<file path="src/rtl/uart_pkg.sv">
// Shared UART definitions: FSM state encoding, parity selectors and prescale
// width, common to the transmit and receive paths.
package uart_pkg;

    localparam int unsigned PRESCALE_W = 6;

    localparam logic PAR_EVEN = 1'b0;
    localparam logic PAR_ODD  = 1'b1;

    typedef enum logic [2:0] {
        ST_IDLE,
        ST_START,
        ST_DATA,
        ST_PARITY,
        ST_STOP
    } uart_state_e;

endpackage

</file>
<file path="src/rtl/uart_tx_core_if.sv">
// Parallel-side request bundle plus serial-line outputs of the UART transmitter.
interface uart_tx_core_if #(
    parameter int unsigned DATA_WIDTH = 8
);
    import uart_pkg::*;

    logic [PRESCALE_W-1:0] prescale;
    logic                  PAR_EN;
    logic                  PAR_TYP;
    logic [DATA_WIDTH-1:0] P_DATA;
    logic                  DATA_VALID;
    logic                  TX_OUT;
    logic                  busy;

    modport master (
        output prescale, PAR_EN, PAR_TYP, P_DATA, DATA_VALID,
        input  TX_OUT, busy
    );

    modport slave (
        input  prescale, PAR_EN, PAR_TYP, P_DATA, DATA_VALID,
        output TX_OUT, busy
    );

endinterface

</file>
<file path="src/rtl/uart_tx_parity_calc.sv">
// Combinational parity of the latched transmit word (even or odd selectable).
module uart_tx_parity_calc
    import uart_pkg::*;
#(
    parameter int unsigned DATA_WIDTH = 8
) (
    input  logic [DATA_WIDTH-1:0] data,
    input  logic                  par_typ,
    output logic                  parity
);

    // Even parity makes the total count of ones even; odd makes it odd.
    always_comb begin
        parity = (par_typ == PAR_ODD) ? ~^data : ^data;
    end

endmodule

</file>
<file path="src/rtl/uart_tx_core.sv">
// UART transmitter: accepts a word when idle, then shifts out start, data
// (LSB first), optional parity and stop bits, each held for prescale clocks.
module uart_tx_core
    import uart_pkg::*;
#(
    parameter int unsigned DATA_WIDTH = 8
) (
    input  logic           clk,
    input  logic           rst,
    uart_tx_core_if.slave  tx_if
);

    localparam int unsigned BIT_W = (DATA_WIDTH > 1) ? $clog2(DATA_WIDTH) : 1;
    localparam logic [PRESCALE_W-1:0] PRESC_ONE = PRESCALE_W'(1);
    localparam logic [BIT_W-1:0]      BIT_ONE   = BIT_W'(1);
    localparam logic [BIT_W-1:0]      BIT_LAST  = BIT_W'(DATA_WIDTH - 1);

    uart_state_e           state_q, state_d;
    logic [PRESCALE_W-1:0] edge_cnt_q, edge_cnt_d;
    logic [BIT_W-1:0]      bit_cnt_q, bit_cnt_d;
    logic [DATA_WIDTH-1:0] data_q, data_d;
    logic                  par_en_q, par_en_d;
    logic                  par_typ_q, par_typ_d;
    logic [PRESCALE_W-1:0] presc_q, presc_d;
    logic                  tx_q, tx_d;
    logic                  busy_q, busy_d;

    logic                  parity_bit;
    logic                  bit_last;
    logic [BIT_W-1:0]      bit_nxt;

    uart_tx_parity_calc #(
        .DATA_WIDTH (DATA_WIDTH)
    ) u_parity (
        .data    (data_q),
        .par_typ (par_typ_q),
        .parity  (parity_bit)
    );

    // End of the current bit period; a latched prescale of 0 behaves as 1.
    always_comb begin
        bit_last = (presc_q == '0) || (edge_cnt_q == (presc_q - PRESC_ONE));
        bit_nxt  = bit_cnt_q + BIT_ONE;
    end

    // Next-state, counter, shadow-register and line-level computation.
    // The output value is chosen for the state being entered so TX_OUT is a flop.
    always_comb begin
        state_d    = state_q;
        edge_cnt_d = edge_cnt_q;
        bit_cnt_d  = bit_cnt_q;
        data_d     = data_q;
        par_en_d   = par_en_q;
        par_typ_d  = par_typ_q;
        presc_d    = presc_q;
        tx_d       = tx_q;
        busy_d     = busy_q;

        case (state_q)
            ST_IDLE: begin
                tx_d   = 1'b1;
                busy_d = 1'b0;
                if (tx_if.DATA_VALID) begin
                    data_d     = tx_if.P_DATA;
                    par_en_d   = tx_if.PAR_EN;
                    par_typ_d  = tx_if.PAR_TYP;
                    presc_d    = tx_if.prescale;
                    edge_cnt_d = '0;
                    bit_cnt_d  = '0;
                    state_d    = ST_START;
                    tx_d       = 1'b0;
                    busy_d     = 1'b1;
                end
            end
            ST_START: begin
                if (bit_last) begin
                    edge_cnt_d = '0;
                    state_d    = ST_DATA;
                    tx_d       = data_q[0];
                end else begin
                    edge_cnt_d = edge_cnt_q + PRESC_ONE;
                end
            end
            ST_DATA: begin
                if (bit_last) begin
                    edge_cnt_d = '0;
                    if (bit_cnt_q == BIT_LAST) begin
                        if (par_en_q) begin
                            state_d = ST_PARITY;
                            tx_d    = parity_bit;
                        end else begin
                            state_d = ST_STOP;
                            tx_d    = 1'b1;
                        end
                    end else begin
                        bit_cnt_d = bit_nxt;
                        tx_d      = data_q[bit_nxt];
                    end
                end else begin
                    edge_cnt_d = edge_cnt_q + PRESC_ONE;
                end
            end
            ST_PARITY: begin
                if (bit_last) begin
                    edge_cnt_d = '0;
                    state_d    = ST_STOP;
                    tx_d       = 1'b1;
                end else begin
                    edge_cnt_d = edge_cnt_q + PRESC_ONE;
                end
            end
            ST_STOP: begin
                if (bit_last) begin
                    edge_cnt_d = '0;
                    bit_cnt_d  = '0;
                    state_d    = ST_IDLE;
                    tx_d       = 1'b1;
                    busy_d     = 1'b0;
                end else begin
                    edge_cnt_d = edge_cnt_q + PRESC_ONE;
                end
            end
            default: begin
                state_d = ST_IDLE;
                tx_d    = 1'b1;
                busy_d  = 1'b0;
            end
        endcase
    end

    // State and output registers with synchronous reset to the idle line.
    always_ff @(posedge clk) begin
        if (rst) begin
            state_q    <= ST_IDLE;
            edge_cnt_q <= '0;
            bit_cnt_q  <= '0;
            data_q     <= '0;
            par_en_q   <= 1'b0;
            par_typ_q  <= 1'b0;
            presc_q    <= '0;
            tx_q       <= 1'b1;
            busy_q     <= 1'b0;
        end else begin
            state_q    <= state_d;
            edge_cnt_q <= edge_cnt_d;
            bit_cnt_q  <= bit_cnt_d;
            data_q     <= data_d;
            par_en_q   <= par_en_d;
            par_typ_q  <= par_typ_d;
            presc_q    <= presc_d;
            tx_q       <= tx_d;
            busy_q     <= busy_d;
        end
    end

    assign tx_if.TX_OUT = tx_q;
    assign tx_if.busy   = busy_q;

endmodule

</file>
<file path="src/flat_wrapper.sv">
// flat-port wrapper written by rule: the top's interface ports become plain ports
module uart_tx_core_flat import uart_pkg::*;
#(
    parameter int unsigned DATA_WIDTH = 8
)
  (clk, rst, tx_if_prescale, tx_if_PAR_EN, tx_if_PAR_TYP, tx_if_P_DATA, tx_if_DATA_VALID, tx_if_TX_OUT, tx_if_busy);
  uart_tx_core_if #(.DATA_WIDTH(DATA_WIDTH)) tx_if_i ();
  input  logic clk;
  input  logic rst;
  input wire logic [$bits(tx_if_i.prescale)-1:0] tx_if_prescale;
  input wire logic [$bits(tx_if_i.PAR_EN)-1:0] tx_if_PAR_EN;
  input wire logic [$bits(tx_if_i.PAR_TYP)-1:0] tx_if_PAR_TYP;
  input wire logic [$bits(tx_if_i.P_DATA)-1:0] tx_if_P_DATA;
  input wire logic [$bits(tx_if_i.DATA_VALID)-1:0] tx_if_DATA_VALID;
  output wire logic [$bits(tx_if_i.TX_OUT)-1:0] tx_if_TX_OUT;
  output wire logic [$bits(tx_if_i.busy)-1:0] tx_if_busy;
  assign tx_if_i.prescale = tx_if_prescale;
  assign tx_if_i.PAR_EN = tx_if_PAR_EN;
  assign tx_if_i.PAR_TYP = tx_if_PAR_TYP;
  assign tx_if_i.P_DATA = tx_if_P_DATA;
  assign tx_if_i.DATA_VALID = tx_if_DATA_VALID;
  assign tx_if_TX_OUT = tx_if_i.TX_OUT;
  assign tx_if_busy = tx_if_i.busy;
  uart_tx_core #(.DATA_WIDTH(DATA_WIDTH)) u_core (.clk(clk), .rst(rst), .tx_if(tx_if_i));
endmodule
</file>
<file path="config.mk">
export PLATFORM = ihp-sg13g2
export DESIGN_NAME = uart_tx_core_flat
export DESIGN_NICKNAME = d
export VERILOG_FILES = /design/src/rtl/uart_pkg.sv /design/src/rtl/uart_tx_core_if.sv /design/src/rtl/uart_tx_parity_calc.sv /design/src/rtl/uart_tx_core.sv /design/src/flat_wrapper.sv
export SDC_FILE = /design/constraint.sdc
export NUM_CORES = 1
export LEC_CHECK = 0
export BUFFER_PORTS_ARGS = -buffer_cell sg13g2_buf_2
export CAP_MARGIN = 20
export CORE_UTILIZATION = 35
export DETAILED_ROUTE_END_ITERATION = 6
export PLACE_DENSITY_LB_ADDON = 0.12
export RECOVER_POWER = 100
export SYNTH_ARGS = -nofsm -noshare
export SYNTH_HDL_FRONTEND = slang
export SYNTH_HIERARCHICAL = 1
export SYNTH_SLANG_ARGS = --single-unit
</file>
<file path="constraint.sdc">
create_clock -name clk -period 2.8 [get_ports clk]
set_input_delay 0.56 -clock clk [delete_from_list [all_inputs] [get_ports clk]]
set_output_delay 0.56 -clock clk [all_outputs]
set_load 0.03 [all_outputs]
</file>
Yosys cells after proc, flatten, opt, wreduce, memory -nomap -nowiden
Index checks and enable logic that the tools add are counted.
- reductions and logical operators: 16
- order comparisons: 1
- muxes and demuxes: 28
- add/subtract/negate cells: 3
- equality and inequality tests: 14
- bitwise operators: 1
- operators by type and width (cell ; number):
    $mux W3 ; 10
    $pmux W3 S5 ; 1
    $mux W6 ; 2
    $ne A2 B1 Y1 const B ; 6
    $pmux W6 S2 ; 1
    $mux W1 ; 10
    $pmux W3 S3 ; 1
    $reduce_xnor A8 Y1 ; 1
    $reduce_xor A8 Y1 ; 1
    $add A6 B1 Y6 const B ; 1
    $eq A3 B2 Y1 const B ; 2
    $eq A3 B3 Y1 const B ; 2
    $eq A6 B6 Y1 ; 1
    $logic_not A6 Y1 ; 1
    $reduce_and A2 Y1 ; 3
    $reduce_and A6 Y1 ; 1
    $sub A6 B1 Y6 const B ; 1
    $reduce_and A5 Y1 ; 1
    $lt A3 B4 Y1 const B ; 1
    $ne A2 B2 Y1 const B ; 2
    $pmux W1 S4 ; 1
    $reduce_or A4 Y1 ; 1
    $add A3 B1 Y3 const B ; 1
    $bmux W1 S3 ; 1
    10 further kinds ; 10
- output and inout bits: 2
- register bits: 30
- logic and storage cells: 72
- bits of input ports: 19

Depth between registers and ports, before layout
- depth after elaboration: 6
- depth in mapped cells: 9
- mapped depth without buffers: 9

Modules after synthesis
Netlist, hierarchy kept.
- by module, submodules not included (module ; times used ; area an instance (um^2) ; cells each ; sequential area each (um^2)):
    uart_tx_core ; 1 ; 3189.5 ; 214 ; 1469.7
    uart_tx_parity_calc ; 1 ; 116.1 ; 8 ; 0.0

Least setup slack after synthesis
Ideal clock, no wire load.
- path kind: input port to flip-flop
- start: input tx_if_DATA_VALID
- end: register u_core.edge_cnt_q[5]
- library setup time: 123 ps
- stages: 7
- data required time: 2677 ps
- arrival: 1233 ps
- path buffers: 0
- setup slack: 1444 ps
- cell sequence: or2_1 nor2_1 a21oi_1 and4_1 nand3_1 xor2_1 nor2_1
- longest elaborated chain between the ends: 2
- RTL lines (what ; line ; text):
    start, declared ; flat_wrapper.sv:14 ; input wire logic [$bits(tx_if_i.DATA_VALID)-1:0] tx_if_DATA_VALID;
    $ne A2 B2 Y1 (no source line) ; - ;
    $reduce_and A2 Y1 (no source line) ; - ;
    end signal, assigned ; uart_tx_core.sv:145 ; edge_cnt_q <= edge_cnt_d;
    end, declared ; uart_tx_core.sv:19 ; logic [PRESCALE_W-1:0] edge_cnt_q, edge_cnt_d;
Every way passes these cells.
A chain may end at the register's enable or synchronous reset.

Worst setup path in the final report
- start: register u_core.edge_cnt_q[4]
- end: register u_core.edge_cnt_q[3]
- longest elaborated chain between the ends: 4
- RTL lines (what ; line ; text):
    $eq A6 B6 Y1 ; uart_tx_core.sv:42 ; bit_last = (presc_q == '0) || (edge_cnt_q == (presc_q - PRESC_ONE));
    $logic_or A1 B1 Y1 ; uart_tx_core.sv:42 ;
    $mux W6 ; - ;
    $pmux W6 S2 ; uart_tx_core.sv:59 ; case (state_q)
Every way passes these cells.

==> flow_summary.ini <==
[logic_synthesis]
synthCells = 222
syn_avg_cell_area_um2 = 14.9
ys_seq_elements = 30
ys.warnings.count = 5
yosysUniqueCellTypes = 34
synth_seq_area_share_pct = 44.5
syn_area_um2 = 3310
synth_flop_cell = dfrbpq_1

[worst_setup_path]
critPathKind = register to register
end_kind = register
cp.arrival_ns = 1.74
path_cells = xnor2_1 > and4_1 > a221oi_1 > nor4_1 > nor2b_1 > o21ai_1 > nor2_1
r2r-start = u_core/edge_cnt_q[4]$_SDFFE_PP0P_
r2r_cells = 7
cp_max_fo = 7
cp.depth = 7
required_ns = 2.90
cp_slowest_cell = nor4_1
path_buf_inv = 0
crit_family = simple AND/OR/NAND/NOR gates
crit_start = u_core/edge_cnt_q[4]$_SDFFE_PP0P_
critPathMaxStageDelay_ns = 0.33
cp-start-kind = register
r2r_end = u_core/edge_cnt_q[3]$_SDFFE_PP0P_
r2r_setup_slack_ns = 1.16
endpoint = u_core/edge_cnt_q[3]$_SDFFE_PP0P_

[status]
status = completed

[clock_tree]
cts.htree.levels = 3
path_clk_slew_ns = 0.04
clock_path_buffers = 2
post-cts-setup-buffers = 0
numCtsBuffers = 9
tritoncts = built
cts_resized = 0
clk_latency_ns = 0.22
cts_hold_repair.buffers = 0
clock-sinks = 30
clockRootBuffer = buf_4

[grt]
first_global_vias = 1669
grt-ovfl-total = 0
grt_usage_pct = 4.90
grt_pass1_wl_mm = 9.41
grt_max_degree = 9
antenna_found_initial = 0

[routing]
viasPerCell = 5.52
wl_metal2_mm = 2.83
wl_metal3_mm = 2.72
drt_iter0_drc = 81
dr_wl_metal4_um = 67
post_drt_wl_per_cell_um = 19.7
postRouteAntennaNets = 0
route.detailed.drc = 0
drt_wl_total_mm = 5.62
dr.max_layer_used = Metal4
first_pass_iters = 4
dr_total_vias = 1574

[die]
design.core.area_um2 = 9120
die_area_um2 = 17500
die_y_um = 132
tap_cells = 0
ios = 21
fp-row-count = 25
die_x_um = 132
initial_utilization_pct = 36.3

[sta]
finalSetupViolations = 0
rsz0062_at_grt = false
whs_ns = 0.315
final.period_utilization_pct = 58.7
max_freq_mhz = 608
drv_fanout = 0
setup_tns_ns = 0
period_minus_slack_ns = 1.64
max_slew.worst_pin.slew_ns = 0.330
fin_worst_skew_ns = 0.00305
relSlewSlack_pct = 86.9
slew_violations = 0
hold_viol_final = 0

[cells_and_area]
final_common_cell = nand2_1
drive_gt1_share_pct = 10.5
area_growth_pct = 15.4
nets = 304
diodes = 0
mostFrequentLayoutCells = nand2_1 (39), a21oi_1 (30), dfrbpq_1 (30), tiehi (30)

[pwr]
ir_worst_vdd_v = 0.00239
p_leak_nw = 339
p_per_area_nw_per_um2 = 341

[worst_hold_path]
hold_path_depth = 2
holdCritPathClass = register to register

[place]
io_buffers = 20
finalWeightedCongestion = 0.496
hpwl_mm = 4.25

[job]
max_cap_viol_count = 0
-- area by class of cell --
class                           instances  area [µm²]
Tie cell                               30         218
Multi-Input combinational cell        176        1690
Timing Repair Buffer                   31         258
Clock buffer                            9         131
Inverter                                7        39.9
Sequential cell                        30        1470
Clock inverter                          2        10.9
Fill cell                             596        5300
-- cell usage after synthesis, types with 2 or more instances --
cell type	instances	area share (%)
a21oi_1	30	8.2
a22oi_1	5	1.6
and2_1	4	1.1
and4_1	2	0.88
buf_1	7	1.5
dfrbpq_1	30	44
inv_1	6	0.99
mux2_1	3	1.6
nand2_1	39	8.6
nand2b_1	8	2.2
nand3_1	5	1.4
nand3b_1	2	0.77
nand4_1	3	0.99
nor2_1	17	3.7
nor2b_1	2	0.55
nor3_1	5	1.4
nor4_2	2	1.3
o21ai_1	15	4.1
or2_1	6	1.6
or4_1	2	0.88
xnor2_1	11	4.8
xor2_1	6	2.6
-- how the worst min path moves through the flow --
stage / from / slack (ns) / endpoint
6_report: u_core/par_typ_q$_SDFFE_PP0P_ / 0.32 / u_core/par_typ_q$_SDFFE_PP0P_
3_3_place_gp: u_core/data_q[4]$_SDFFE_PP0P_ / 0.31 / u_core/data_q[4]$_SDFFE_PP0P_
4_1_cts: u_core/par_typ_q$_SDFFE_PP0P_ / 0.32 / u_core/par_typ_q$_SDFFE_PP0P_
5_1_grt: u_core/par_typ_q$_SDFFE_PP0P_ / 0.34 / u_core/par_typ_q$_SDFFE_PP0P_
2_1_floorplan: u_core/par_typ_q$_SDFFE_PP0P_ / 0.29 / u_core/par_typ_q$_SDFFE_PP0P_
3_5_place_dp: u_core/par_typ_q$_SDFFE_PP0P_ / 0.31 / u_core/par_typ_q$_SDFFE_PP0P_
-- cells by family after synthesis --
logic type	Yosys count	synth area share, %
muxes	3	1.65
AOI/OAI and AO/OA	52	14.8
and+or+nand+nor	104	28.2
other	1	0.220
DFF	30	44.5
xor gates and xnor gates	17	7.46
buffers and inverters	15	3.18
-- worst reg2reg max path, stage delays in order (launching register included) --
cell	delay [ns]
dfrbpq_1	0.24
xnor2_1	0.12
and4_1	0.18
a221oi_1	0.04
nor4_1	0.33
nor2b_1	0.26
o21ai_1	0.27
nor2_1	0.09
-- layer usage --
metal | up-vias | GRT usage, %
Metal1 | 880 | -
Metal2 | 686 | 11.4
Metal3 | 8 | 8.51
Metal4 | 0 | 0
Metal5 | - | 0
-- stage by stage --
step / instance area (µm²) / utilization, % / setup slack [ns] / power [W] / std cells
global route: 3820 / 41.9 / 0.981 / 0.00139 / 285
floorplan: 3520 / - / 1.44 / 0.00100 / 251
CTS: 3850 / 42.3 / 1.35 / 0.00133 / 285
finish: 3820 / 41.9 / 1.16 / 0.00130 / 285
detailed placement: 3710 / 40.7 / 1.28 / 0.00110 / 274
global placement: 3710 / 40.7 / 1.30 / 0.00109 / 274
-- flip-flops by register name (all words and copies together) (netlist names) --
register / count
u_core/edge_cnt_q: 6
u_core/presc_q: 6
u_core/par_typ_q: 1
u_core/bit_cnt_q: 3
u_core/data_q: 8
u_core/par_en_q: 1
u_core/state_q: 3
u_core/tx_if.busy: 1
u_core/tx_if.TX_OUT: 1
-- where the power goes --
part | switching [W] | internal, W
clock network | 0.000105 | 0.000119
logic | 0.000206 | 0.000148
registers | 0.0000493 | 0.000672
total | 0.000361 | 0.000939
Power figures use the tool's default switching activity.
